==> config.mk <==
export PLATFORM = ihp-sg13g2
export DESIGN_NAME = my_divider_flat
export DESIGN_NICKNAME = d
export VERILOG_FILES = /design/src/rtl/my_divider_if.sv /design/src/rtl/my_divider.sv /design/src/flat_wrapper.sv
export SDC_FILE = /design/constraint.sdc
export NUM_CORES = 1
export LEC_CHECK = 0
export ABC_AREA = 1
export BUFFER_PORTS_ARGS = -buffer_cell sg13g2_buf_4
export CORE_AREA = 17 17 80 83
export CTS_CLUSTER_DIAMETER = 30
export CTS_CLUSTER_SIZE = 8
export DETAILED_ROUTE_END_ITERATION = 8
export DIE_AREA = 0 0 97 100
export PLACE_DENSITY = 0.8
export SLEW_MARGIN = 20
export SYNTH_ARGS = -nofsm -noshare
export SYNTH_HDL_FRONTEND = slang
export SYNTH_SLANG_ARGS = --single-unit
export TNS_END_PERCENT = 50
==> constraint.sdc <==
create_clock -name clk -period 2.75 [get_ports clk]
set_input_delay 0 -clock clk [delete_from_list [all_inputs] [get_ports clk]]
set_output_delay 0 -clock clk [all_outputs]
set_load 0.005 [all_outputs]
==> src/rtl/my_divider_if.sv <==
// my_divider_if: start/operand request and result bundle for the sequential divider.
// Ports: start, dividend, divisor (requester -> divider); busy, done, quotient, remainder, div_by_zero (divider -> requester).
// Modports: master (requester side), slave (divider side).
interface my_divider_if #(
  parameter int WIDTH = 4
);
  logic             start;
  logic [WIDTH-1:0] dividend;
  logic [WIDTH-1:0] divisor;
  logic             busy;
  logic             done;
  logic [WIDTH-1:0] quotient;
  logic [WIDTH-1:0] remainder;
  logic             div_by_zero;

  modport master (
    output start, dividend, divisor,
    input  busy, done, quotient, remainder, div_by_zero
  );

  modport slave (
    input  start, dividend, divisor,
    output busy, done, quotient, remainder, div_by_zero
  );
endinterface

==> src/rtl/my_divider.sv <==
// my_divider: sequential unsigned restoring divider, one quotient bit per clock.
// Latency: done is high in the cycle after edge E(WIDTH) following the start edge E0; start is accepted only in IDLE/DONE.
// Backpressure: none; start during RUN is ignored, and start held in the done cycle chains the next division.
// Ports: clk, rst (sync, active-high), bus (my_divider_if.slave: start/dividend/divisor in; busy/done/quotient/remainder/div_by_zero out).
// Optional feature: define DIV_ZERO_DETECT_EN to finish a zero-divisor request immediately with div_by_zero=1.
module my_divider #(
  parameter int WIDTH = 4
) (
  input logic         clk,
  input logic         rst,
  my_divider_if.slave bus
);

  localparam int CW = (WIDTH > 1) ? $clog2(WIDTH) : 1;

  typedef enum logic [1:0] {
    IDLE = 2'd0,
    RUN  = 2'd1,
    DONE = 2'd2
  } state_t;

  state_t           state_q, state_d;
  logic [WIDTH-1:0] work_q;   // dividend bits shift out the top, quotient bits shift in the bottom
  logic [WIDTH-1:0] rem_q;    // partial remainder between steps
  logic [WIDTH-1:0] dvsr_q;
  logic [CW-1:0]    cnt_q;
  logic [WIDTH-1:0] quot_q;
  logic [WIDTH-1:0] remd_q;

  logic             accept;
  logic             zero_skip;
  logic [WIDTH:0]   shifted;
  logic [WIDTH:0]   trial;
  logic [WIDTH-1:0] work_n;
  logic [WIDTH-1:0] rem_n;

  assign accept = (state_q != RUN) && bus.start;

`ifdef DIV_ZERO_DETECT_EN
  logic dbz_q;
  assign zero_skip       = (bus.divisor == '0);
  assign bus.div_by_zero = dbz_q;
`else
  assign zero_skip       = 1'b0;
  assign bus.div_by_zero = 1'b0;
`endif

  // One restoring step. The partial remainder is WIDTH+1 bits only after the
  // shift: between steps it is always below the divisor (or, for a zero
  // divisor, holds dividend bits), so its top bit is zero and is not stored.
  // When the trial goes negative the shifted value was below the divisor,
  // so its top bit is zero too and the low WIDTH bits are exact.
  always_comb begin
    shifted = {rem_q, work_q[WIDTH-1]};
    trial   = shifted - {1'b0, dvsr_q};
    rem_n   = shifted[WIDTH-1:0];
    work_n  = {work_q[WIDTH-2:0], 1'b0};
    if (!trial[WIDTH]) begin
      rem_n  = trial[WIDTH-1:0];
      work_n = {work_q[WIDTH-2:0], 1'b1};
    end
  end

  always_ff @(posedge clk) begin
    if (rst) state_q <= IDLE;
    else     state_q <= state_d;
  end

  always_comb begin
    state_d = state_q;
    case (state_q)
      IDLE, DONE: begin
        if (bus.start) state_d = zero_skip ? DONE : RUN;
        else           state_d = IDLE;
      end
      RUN: begin
        if (cnt_q == '0) state_d = DONE;
      end
      default: state_d = IDLE;
    endcase
  end

  always_ff @(posedge clk) begin
    if (rst) begin
      work_q <= '0;
      rem_q  <= '0;
      dvsr_q <= '0;
      cnt_q  <= '0;
      quot_q <= '0;
      remd_q <= '0;
`ifdef DIV_ZERO_DETECT_EN
      dbz_q  <= 1'b0;
`endif
    end else if (accept) begin
      work_q <= bus.dividend;
      rem_q  <= '0;
      dvsr_q <= bus.divisor;
      cnt_q  <= CW'(WIDTH - 1);
`ifdef DIV_ZERO_DETECT_EN
      // Zero divisor completes on the start edge with the same values the
      // full algorithm would produce.
      if (zero_skip) begin
        quot_q <= '1;
        remd_q <= bus.dividend;
        dbz_q  <= 1'b1;
      end
`endif
    end else if (state_q == RUN) begin
      work_q <= work_n;
      rem_q  <= rem_n;
      if (cnt_q == '0) begin
        quot_q <= work_n;
        remd_q <= rem_n;
`ifdef DIV_ZERO_DETECT_EN
        dbz_q  <= 1'b0;
`endif
      end else begin
        cnt_q <= cnt_q - CW'(1);
      end
    end
  end

  assign bus.busy      = (state_q == RUN);
  assign bus.done      = (state_q == DONE);
  assign bus.quotient  = quot_q;
  assign bus.remainder = remd_q;

endmodule

==> src/flat_wrapper.sv <==
// flat-port wrapper written by rule: the top's interface ports become plain ports
module my_divider_flat 
#(
  parameter int WIDTH = 4
)
  (clk, rst, bus_start, bus_dividend, bus_divisor, bus_busy, bus_done, bus_quotient, bus_remainder, bus_div_by_zero);
  my_divider_if #(.WIDTH(WIDTH)) bus_i ();
  input logic clk;
  input logic rst;
  input wire logic [$bits(bus_i.start)-1:0] bus_start;
  input wire logic [$bits(bus_i.dividend)-1:0] bus_dividend;
  input wire logic [$bits(bus_i.divisor)-1:0] bus_divisor;
  output wire logic [$bits(bus_i.busy)-1:0] bus_busy;
  output wire logic [$bits(bus_i.done)-1:0] bus_done;
  output wire logic [$bits(bus_i.quotient)-1:0] bus_quotient;
  output wire logic [$bits(bus_i.remainder)-1:0] bus_remainder;
  output wire logic [$bits(bus_i.div_by_zero)-1:0] bus_div_by_zero;
  assign bus_i.start = bus_start;
  assign bus_i.dividend = bus_dividend;
  assign bus_i.divisor = bus_divisor;
  assign bus_busy = bus_i.busy;
  assign bus_done = bus_i.done;
  assign bus_quotient = bus_i.quotient;
  assign bus_remainder = bus_i.remainder;
  assign bus_div_by_zero = bus_i.div_by_zero;
  my_divider #(.WIDTH(WIDTH)) u_core (.clk(clk), .rst(rst), .bus(bus_i));
endmodule
=== Word-level counts from Yosys, hierarchy flattened ===
Index checks and enable logic that the tools add are counted.

* Input bits: 11
* Logic and storage cells: 33
* Bits in registers: 24

* Equal/unequal tests: 5
* Multiplexer cells: 10
* Reductions and logical operators: 8
* Bitwise operators: 1
* $add $sub $neg: 2

{| class="wikitable"
|+ Operators with widths
! kind !! count
|-
| $mux W4 || 3
|-
| $mux W2 || 4
|-
| $ne A2 B1 Y1 const B || 3
|-
| $sub A5 B4 Y5 || 1
|-
| $logic_not A2 Y1 || 2
|-
| $pmux W2 S2 || 1
|-
| $reduce_or A2 Y1 || 2
|-
| $reduce_and A3 Y1 || 1
|-
| $eq A2 B1 Y1 const B || 1
|-
| $eq A2 B2 Y1 const B || 1
|-
| $mux W1 || 2
|-
| $reduce_and A2 Y1 || 1
|-
| $reduce_bool A2 Y1 || 1
|-
| $sub A2 B1 Y2 const B || 1
|-
| $logic_and A1 B1 Y1 || 1
|-
| $not A1 Y1 || 1
|}

=== Logic depth before layout (Yosys ltp) ===
Gate-level depths: netlist of run 1.

* Word-level depth: 4
* Depth in mapped cells: 11

=== Worst setup path after synthesis of run 1 ===
OpenSTA, ideal clock, no wires.

* Kind: register to register
* From: reg u_core.dvsr_q[0]
* To: reg u_core.remd_q[0] (netlist: u_core.bus.remainder[0])
* Library setup time: 122 ps
* Buffers on the path: 0
* Period minus slack after synthesis: 1005 ps
* Stages on the path, launching flop included: 11
* Required time: 2628 ps
* Setup slack: 1745 ps
* Data arrival time: 883 ps
* Path through: dfrbpq_1 inv_4 nor2_2 o21ai_1 nand2_2 nand2_2 nand2_2 nand3_1 nand3_1 nand2_2 a21oi_2

* Longest elaborated chain between the ends: 2

{| class="wikitable"
|+ RTL lines
! what !! RTL line !! source
|-
| start, declared || my_divider.sv:25 || <nowiki>logic [WIDTH-1:0] dvsr_q;</nowiki>
|-
| start signal, assigned || my_divider.sv:97 || <nowiki>dvsr_q <= bus.divisor;</nowiki>
|-
| $sub A5 B4 Y5 || my_divider.sv:55 || <nowiki>trial = shifted - {1'b0, dvsr_q};</nowiki>
|-
| $mux W4 || my_divider.sv:58 || <nowiki>if (!trial[WIDTH]) begin</nowiki>
|-
| end signal, assigned || my_divider.sv:113 || <nowiki>remd_q <= rem_n;</nowiki>
|-
| end, declared || my_divider.sv:28 || <nowiki>logic [WIDTH-1:0] remd_q;</nowiki>
|}

No other way between the ends.
A chain may end at the register's enable or synchronous reset.

=== Final worst setup path of run 1 ===
* From: reg u_core.state_q[0]
* To: reg u_core.remd_q[3] (netlist: u_core.bus.remainder[3])

* Longest elaborated chain between the ends: 4

{| class="wikitable"
|+ RTL lines
! what !! RTL line !! source
|-
| start, declared || my_divider.sv:22 || <nowiki>state_t state_q, state_d;</nowiki>
|-
| start signal, assigned || my_divider.sv:66 || <nowiki>else state_q <= state_d;</nowiki>
|-
| $ne A2 B1 Y1 || my_divider.sv:37 || <nowiki>assign accept = (state_q != RUN) && bus.start;</nowiki>
|-
| $logic_and A1 B1 Y1 || my_divider.sv:37 ||
|-
| $not A1 Y1 (no source line) || n/a ||
|-
| $reduce_and A3 Y1 (no source line) (*) || n/a ||
|}

Every way passes the cells marked *; elsewhere a longest branch is shown, timed or not.

==> flow_summary.ini, run 1 <==
[setup_path]
worst-path-buf-inv = 3
cp.required_ns = 2.83
slowest_delay_ns = 0.21
cp_cell_sequence = inv_2 > nor2_2 > inv_2 > nor2_1 > nor2_1 > buf_1 > o21ai_1 > a21oi_2
r2r_start = u_core.state_q[0]
crit_path_top_delay_cell = dfrbpq_1
r2r_setup_slack_ns = 1.50
worstPathArrival_ns = 1.34
r2r_cells = 8
rr_endpoint = u_core.bus.remainder[3]
endpoint_kind = flop
start_kind = flop
crit_path_max_fanout = 8
path_class = flop to flop
crit_family = simple AND/OR/NAND/NOR gates

[finish]
antenna_cells = 0
fillers = 168
fin_cells = 199
final_nets = 212
area_growth_syn_to_layout_pct = 27.9
final_cell_mix = dfrbpq_1 (24), tiehi (24), buf_4 (20)
drive_above_1_share = 0.241

[synth]
synth_area_leaders = dfrbpq_1 (52%), o21ai_1 (6.8%), a21oi_1 (6.0%), nand2_2 (4.8%), nand3_1 (4.0%)
synth-seq-cells = 24
synth_top_area_share = 0.520
synth.distinct_cells = 22
syn-instance-count = 142
synth_sequential_area_ratio = 0.520
syn_area_per_cell_um2 = 15.9
ys_warn_count = 1
yosys.area.top_type = dfrbpq_1
syn_area_um2 = 2260

[routing]
drc = 0
viasPerCell = 5.06
first_pass_iters = 4
drtIter0Drc = 47
ant_nets = 0
vias = 1007
drt_wl_total_um = 3820
drt-wirelength-per-cell_um = 19.2

[timing]
fin_tns_setup_ns = 0
drv_fanout = 0
tightestPinTransition_ns = 0.222
slew_viol_final = 0
min_period_over_period = 0.455
rsz0062_at_grt = no
final-setup-viol-count = 0
relSlewSlack = 0.911
fmax_mhz = 799
clock_skew_ns = 0.00667
finalCriticalPeriod_ns = 1.25
hold_viol = 0

[global_routing]
track_usage = 0.0588
grt_max_degree = 9
use_metal3 = 0.0877
grt_pass1_wl_um = 5980
busiest_layer = Metal2
grt_pass1_vias = 1041
metal4_usage = 0
antenna_found_initial = 0
grt-ovfl-total = 0
metal2_usage = 0.158

[power]
p_leak_nw = 74.1
vdd_drop_max_mv = 2.30
powerDensity_nw_per_um2 = 262

[outcome]
outcome = finished, final reports clean

[floorplan]
die_x_um = 97
dieArea_um2 = 9700
start_util = 0.599
fp-row-count = 16
die-height_um = 100
io_pins = 22
nWellTaps = 0
coreArea_um2 = 3770

[hold_path]
hold_depth = 3
whs_endpoint = u_core.work_q[0]
min_from = bus_dividend[0]
hp-class = input port to flop

[clocking]
insertion_delay_ns = 0.20
numCtsBuffers = 5
cts_tree = built
clock_sinks = 24
cts_root_buf = buf_2
clockBufferDepth = 2
clkTransAtPathRegs_ns = 0.07
htreeDepth = 2

[placed_design]
gp_congestion = 0.460
dp_hpwl_um = 2950
portBuffers = 20
placed_cells = 186

[run]
cap_violations = 0
-- flip-flops by register name, summed over array words and instances (netlist names) --
name,cells
u_core.work_q,4
u_core.state_q,2
u_core.bus.quotient,4
u_core.cnt_q,2
u_core.rem_q,4
u_core.bus.remainder,4
u_core.dvsr_q,4
-- power by group --
| part | switching [mW] | internal [mW] | total (mW) |
|---|---|---|---|
| registers | 0.0126 | 0.501 | 0.514 |
| logic | 0.0775 | 0.0603 | 0.138 |
| clock network | 0.0691 | 0.0365 | 0.106 |
| total | 0.159 | 0.598 | 0.757 |
-- final cells by class --
| cell class | count | area [um2] | area share |
|---|---|---|---|
| tie | 25 | 181 | 0.0627 |
| timing repair buffer | 33 | 457 | 0.158 |
| clock buffer | 5 | 45.4 | 0.0157 |
| multi-input combinational | 95 | 929 | 0.321 |
| sequential | 24 | 1180 | 0.407 |
| inverter | 17 | 103 | 0.0358 |
-- worst reg2reg max path: cells and delay by family (launching register included) --
kind                   cells  stage delay (ns)
and+or+nand+nor            3             0.40
buffers and inverters      3             0.32
DFF                        1             0.21
AOI/OAI and AO/OA          2             0.20
-- stage by stage --
step | hold WS [ns] | power, mW | cell area, um2 | util | setup WS, ns
6_report | 0.0322 | 0.757 | 2890 | 0.766 | 1.50
5_1_grt | 0.0320 | 0.791 | 2890 | 0.766 | 1.41
4_1_cts | 0.00412 | 0.755 | 2840 | 0.753 | 1.52
3_5_place_dp | 0.143 | 0.652 | 2720 | 0.720 | 1.53
3_3_place_gp | 0.140 | 0.647 | 2720 | 0.720 | 1.62
2_1_floorplan | 0.114 | 0.610 | 2430 | - | 1.74
-- routing by layer --
| layer | routed length (um) | vias to the layer above |
|---|---|---|
| Metal5 | 0 | - |
| Metal4 | 53 | 0 |
| Metal3 | 1610 | 16 |
| Metal2 | 2160 | 413 |
| Metal1 | - | 578 |
-- synthesized netlist by cell type --
| cell type | instances |
|---|---|
| buf_1 | 2 |
| inv_1 | 13 |
| xnor2_1 | 6 |
| nand2b_1 | 2 |
| a22oi_1 | 4 |
| buf_2 | 1 |
| buf_4 | 1 |
| tiehi | 1 |
| nand2_1 | 9 |
| nor2_1 | 10 |
| dfrbpq_1 | 24 |
| tielo | 1 |
| inv_2 | 3 |
| nand2_2 | 10 |
| nand3_1 | 10 |
| nor2b_1 | 2 |
| a21oi_1 | 15 |
| a21oi_2 | 6 |
| inv_4 | 1 |
| a221oi_1 | 1 |
| nor2_2 | 3 |
| o21ai_1 | 17 |
-- logic make-up after synthesis --
group | after synthesis | synth area share
DFF | 24 | 0.520
xor gates and xnor gates | 6 | 0.0385
other | 2 | 0.00642
and+or+nand+nor | 46 | 0.180
buffers and inverters | 21 | 0.0626
AOI/OAI and AO/OA | 43 | 0.193
-- what timing repair did --
action	in CTS	in global routing
hold buffers	5	3
endpoints found under the hold margin	6	3
gates resized for setup	0	0
setup buffers	0	0
endpoints found under the setup margin	0	0
-- how the worst max path moves through the flow --
stage | startpoint | to | slack (ns) | cells past startpoint
after floorplan | u_core.dvsr_q[0] | u_core.bus.remainder[0] | 1.74 | 10
after global placement | u_core.state_q[0] | u_core.bus.remainder[3] | 1.62 | 7
after detailed placement | u_core.state_q[0] | u_core.bus.remainder[3] | 1.53 | 8
after CTS | u_core.state_q[0] | u_core.bus.remainder[0] | 1.52 | 8
after global routing | u_core.state_q[0] | u_core.bus.remainder[0] | 1.41 | 7
final | u_core.state_q[0] | u_core.bus.remainder[3] | 1.50 | 8
No activity file was read; power rests on OpenSTA's default activity.
==> inputs of run 2 (changes only) <==
Settings changed: CORE_AREA 17 17 80 83 to not set, CORE_MARGIN set to 17, CORE_UTILIZATION set to 55, DIE_AREA 0 0 97 100 to not set, PLACE_DENSITY 0.8 to 0.77.
Clock period 2.75 ns to 1.2 ns, I/O delays scaled along.
==> flow_summary.ini, run 2 (synthesized netlist as in run 1, its figures left out) <==
[floorplan]
io_pins = 22
start_util = 0.590
die-height_um = 98.1
die_x_um = 98.1
coreArea_um2 = 3830
nWellTaps = 0
fp-row-count = 16
dieArea_um2 = 9630

[power]
p_leak_nw = 71.9
report.power.total_mw = 1.75
powerDensity_nw_per_um2 = 589
vdd_drop_max_mv = 4.69

[finish]
antenna_cells = 0
final_nets = 217
drive_above_1_share = 0.270
fillers = 179
final_cell_mix = tiehi (24), buf_4 (21), dfrbpq_1 (21)
final_common_cell = tiehi
area_growth_syn_to_layout_pct = 31.1

[timing]
drv_fanout = 0
fin_tns_setup_ns = 0
final-setup-viol-count = 0
rsz0062_at_grt = yes
relSlewSlack = 0.926
hold_viol = 0
clock_skew_ns = 0.00875
finalCriticalPeriod_ns = 1.09
fmax_mhz = 917
min_period_over_period = 0.909
tightestPinTransition_ns = 0.185
slew_viol_final = 0

[global_routing]
antenna_found_initial = 0
grt_max_degree = 9
grt_pass1_wl_um = 6460
grt-ovfl-total = 0
track_usage = 0.0636
grt_pass1_vias = 1091

[routing]
drt_wl_total_um = 3850
vias = 1073
drt-wirelength-per-cell_um = 18.9
drtIter0Drc = 79
drc = 0
first_pass_iters = 4
ant_nets = 0
viasPerCell = 5.26

[setup_path]
endpoint_kind = flop
crit_path_max_fanout = 5
r2r_setup_slack_ns = 0.11
worstPathArrival_ns = 1.17
path_class = flop to flop
cp.required_ns = 1.28
crit_top_cell = nand2_2
r2r_start = u_core.dvsr_q[1]
cp_cell_sequence = inv_2 > nor2_2 > o21ai_1 > nand2_2 > nand2_2 > nand2_2 > nand3_1 > buf_4 > nand3_1 > nand2_2 > a21oi_1
crit_path_top_delay_cell = dfrbpq_1
start_kind = flop
cp-startpoint = u_core.dvsr_q[1]
slowest_delay_ns = 0.19

[clocking]
cts_tree = built
clockBufferDepth = 2
numCtsBuffers = 5
clkTransAtPathRegs_ns = 0.07
clock_sinks = 24
cts_root_buf = buf_2
insertion_delay_ns = 0.20
htreeDepth = 2

[placed_design]
gp_congestion = 0.499
portBuffers = 20
dp_hpwl_um = 2920

[hold_path]
hp-class = input port to flop
min_from = bus_dividend[0]

[run]
cap_violations = 0

[outcome]
outcome = finished, final reports clean
[run 2: cell types whose count changed in the layout (fill, tap and decap cells not counted), sizes merged]
cell / before / now
buf: 30 / 35
[run 2: path summary, 6_finish.rpt]
check / end / cells after the start
setup / recovery: u_core.bus.remainder[1] / 11
hold / removal: u_core.work_q[0] / 3
setup reg to reg: u_core.bus.remainder[1] / 11
hold reg to reg: u_core.dvsr_q[0] / 2
[run 2: metrics by stage]
step | setup WS [ns] | hold slack [ns] | instances | util | instance area (um2)
after floorplan | 0.195 | 0.114 | 165 | - | 2430
after global placement | 0.124 | 0.155 | 188 | 0.717 | 2750
after detailed placement | 0.0795 | 0.161 | 188 | 0.717 | 2750
after CTS | 0.0435 | 0.00965 | 201 | 0.763 | 2920
after global routing | -0.0161 | 0.0215 | 204 | 0.774 | 2960
final | 0.109 | 0.0216 | 204 | 0.774 | 2960
[run 2: cell type report]
cell class	count	area (um2)	area share
flip-flops and latches	24	1180	0.398
multi-input cells	95	936	0.316
repair buffers	38	517	0.174
tie cells	25	181	0.0612
inverters	17	103	0.0349
clock buffers	5	45.4	0.0153
[run 2: power by group]
| group | internal (mW) | switching [mW] |
|---|---|---|
| registers | 1.15 | 0.0270 |
| logic | 0.148 | 0.180 |
| clock network | 0.0834 | 0.155 |
[run 2: metal layers]
| metal | share of wire | global-route usage | routed length, um |
|---|---|---|---|
| Metal2 | 0.57 | 0.171 | 2180 |
| Metal3 | 0.40 | 0.0921 | 1530 |
| Metal5 | 0 | 0 | 0 |
| Metal4 | 0.036 | 0.00156 | 137 |
[run 2: critical path, delay by kind of cell (launching register included)]
kind / cells / cell delay (ns)
buffers and inverters: 2 / 0.14
AO/OA/AOI/OAI: 2 / 0.19
AND/OR/NAND/NOR: 7 / 0.46
flip-flops: 1 / 0.19
[run 2: timing repair]
item | 4_1_cts | 5_1_grt
gates resized for setup | 0 | 5
endpoints found under the hold margin | 11 | 0
setup buffers | 0 | 3
hold buffers | 8 | 0
setup endpoints to repair | 0 | 11
==> inputs of run 3 (changes only) <==
Settings changed: PLACE_DENSITY 0.77 to not set, PLACE_DENSITY_LB_ADDON set to 0.05.
==> flow_summary.ini, run 3 (synthesized netlist as in run 1, its figures left out) <==
[finish]
antenna_cells = 0
final_common_cell = tiehi
final_nets = 217
final_util = 0.769
drive_above_1_share = 0.255
stdcell_area_um2 = 2950
area_growth_syn_to_layout_pct = 30.4
fin_cells = 204
final_cell_mix = tiehi (24), dfrbpq_1 (22), buf_4 (20)

[floorplan]
start_util = 0.590
io_pins = 22
die-height_um = 98.1
die_x_um = 98.1
coreArea_um2 = 3830
nWellTaps = 0
fp-row-count = 16
dieArea_um2 = 9630

[placed_design]
gp_congestion = 0.492
post_dp_cell_area_um2 = 2740
dp_hpwl_um = 3210
placed_cells = 189
portBuffers = 20
dp_slack_ns = 0.0470

[timing]
tightestPinTransition_ns = 0.185
holdWs_ns = 0.0211
fmax_mhz = 899
finalCriticalPeriod_ns = 1.11
final-setup-viol-count = 0
clock_skew_ns = 0.00932
min_period_over_period = 0.927
rsz0062_at_grt = yes
setup_ws_ns = 0.0873
hold_viol = 0
drv_fanout = 0
fin_tns_setup_ns = 0
relSlewSlack = 0.926
slew_viol_final = 0

[power]
report.power.total_mw = 1.76
p_leak_nw = 73.7
vdd_drop_max_mv = 7.36
powerDensity_nw_per_um2 = 596

[setup_path]
cp-startpoint = u_core.rem_q[0]
r2r_start = u_core.rem_q[0]
cp.required_ns = 1.27
crit_path_top_delay_cell = dfrbpq_2
crit_top_cell = nand2_2
worst-path-buf-inv = 0
crit_path_max_fanout = 4
endpoint_kind = flop
path_class = flop to flop
cp_cell_sequence = nor2_2 > o21ai_1 > nand2_2 > nand2_2 > nand2_2 > nand2_2 > nand2_1 > nand3_1 > nand2_2 > a21oi_2
crit_family = simple AND/OR/NAND/NOR gates
start_kind = flop
worstPathArrival_ns = 1.18
slowest_delay_ns = 0.23

[clocking]
clkTransAtPathRegs_ns = 0.07
clockBufferDepth = 2
numCtsBuffers = 5
cts_tree = built
clock_sinks = 24
cts_root_buf = buf_2
insertion_delay_ns = 0.20
htreeDepth = 2

[global_routing]
grt_max_degree = 9
grt_pass1_vias = 1135
metal2_usage = 0.182
track_usage = 0.0684
grt-ovfl-total = 0
grt_pass1_wl_um = 6900
antenna_found_initial = 0
metal4_usage = 0.00156
use_metal3 = 0.101
busiest_layer = Metal2

[routing]
ant_nets = 0
vias = 1101
drc = 0
viasPerCell = 5.40
wl_metal2_um = 2270
first_pass_iters = 4
wl_metal4_um = 165
drt_wl_total_um = 4110
route.metal3.wl_um = 1670
drt-wirelength-per-cell_um = 20.1
drtIter0Drc = 70

[hold_path]
hp-class = input port to flop
min_from = bus_divisor[2]

[outcome]
outcome = finished, final reports clean

[run]
cap_violations = 0
==> run 3: routing by layer <==
| metal | vias to the layer above | part of all wire |
|---|---|---|
| Metal5 | - | 0 |
| Metal4 | 0 | 0.040 |
| Metal3 | 28 | 0.41 |
| Metal2 | 483 | 0.55 |
| Metal1 | 590 | - |
==> run 3: report_power, final <==
| part | switching (mW) | internal, mW | total, mW |
|---|---|---|---|
| logic | 0.189 | 0.146 | 0.335 |
| registers | 0.0285 | 1.15 | 1.18 |
| clock network | 0.160 | 0.0836 | 0.243 |
| total | 0.377 | 1.38 | 1.76 |
==> run 3: cell type report <==
| class | count | area (um2) |
|---|---|---|
| tie | 25 | 181 |
| inverter | 17 | 103 |
| sequential | 24 | 1180 |
| clock buffer | 5 | 45.4 |
| multi-input combinational | 95 | 934 |
| fill | 178 | 884 |
| timing repair buffer | 38 | 504 |
==> run 3: final timing paths <==
path,end,slack (ns),cells after the start
max,u_core.bus.remainder[0],0.09,10
min,u_core.dvsr_q[2],0.02,3
max reg2reg,u_core.bus.remainder[0],0.09,10
min reg2reg,u_core.dvsr_q[1],0.31,2
==> run 3: tightest hold or removal path: stages <==
cell and delay [ns]:
buf_4 0.06, o21ai_1 0.10, a21oi_1 0.04
==> run 3: timing repair <==
| action | 4_1_cts | 5_1_grt |
|---|---|---|
| gates resized for setup | 0 | 4 |
| hold endpoints to repair | 7 | 1 |
| hold buffers | 8 | 1 |
| endpoints found under the setup margin | 0 | 10 |
| setup buffers | 0 | 1 |
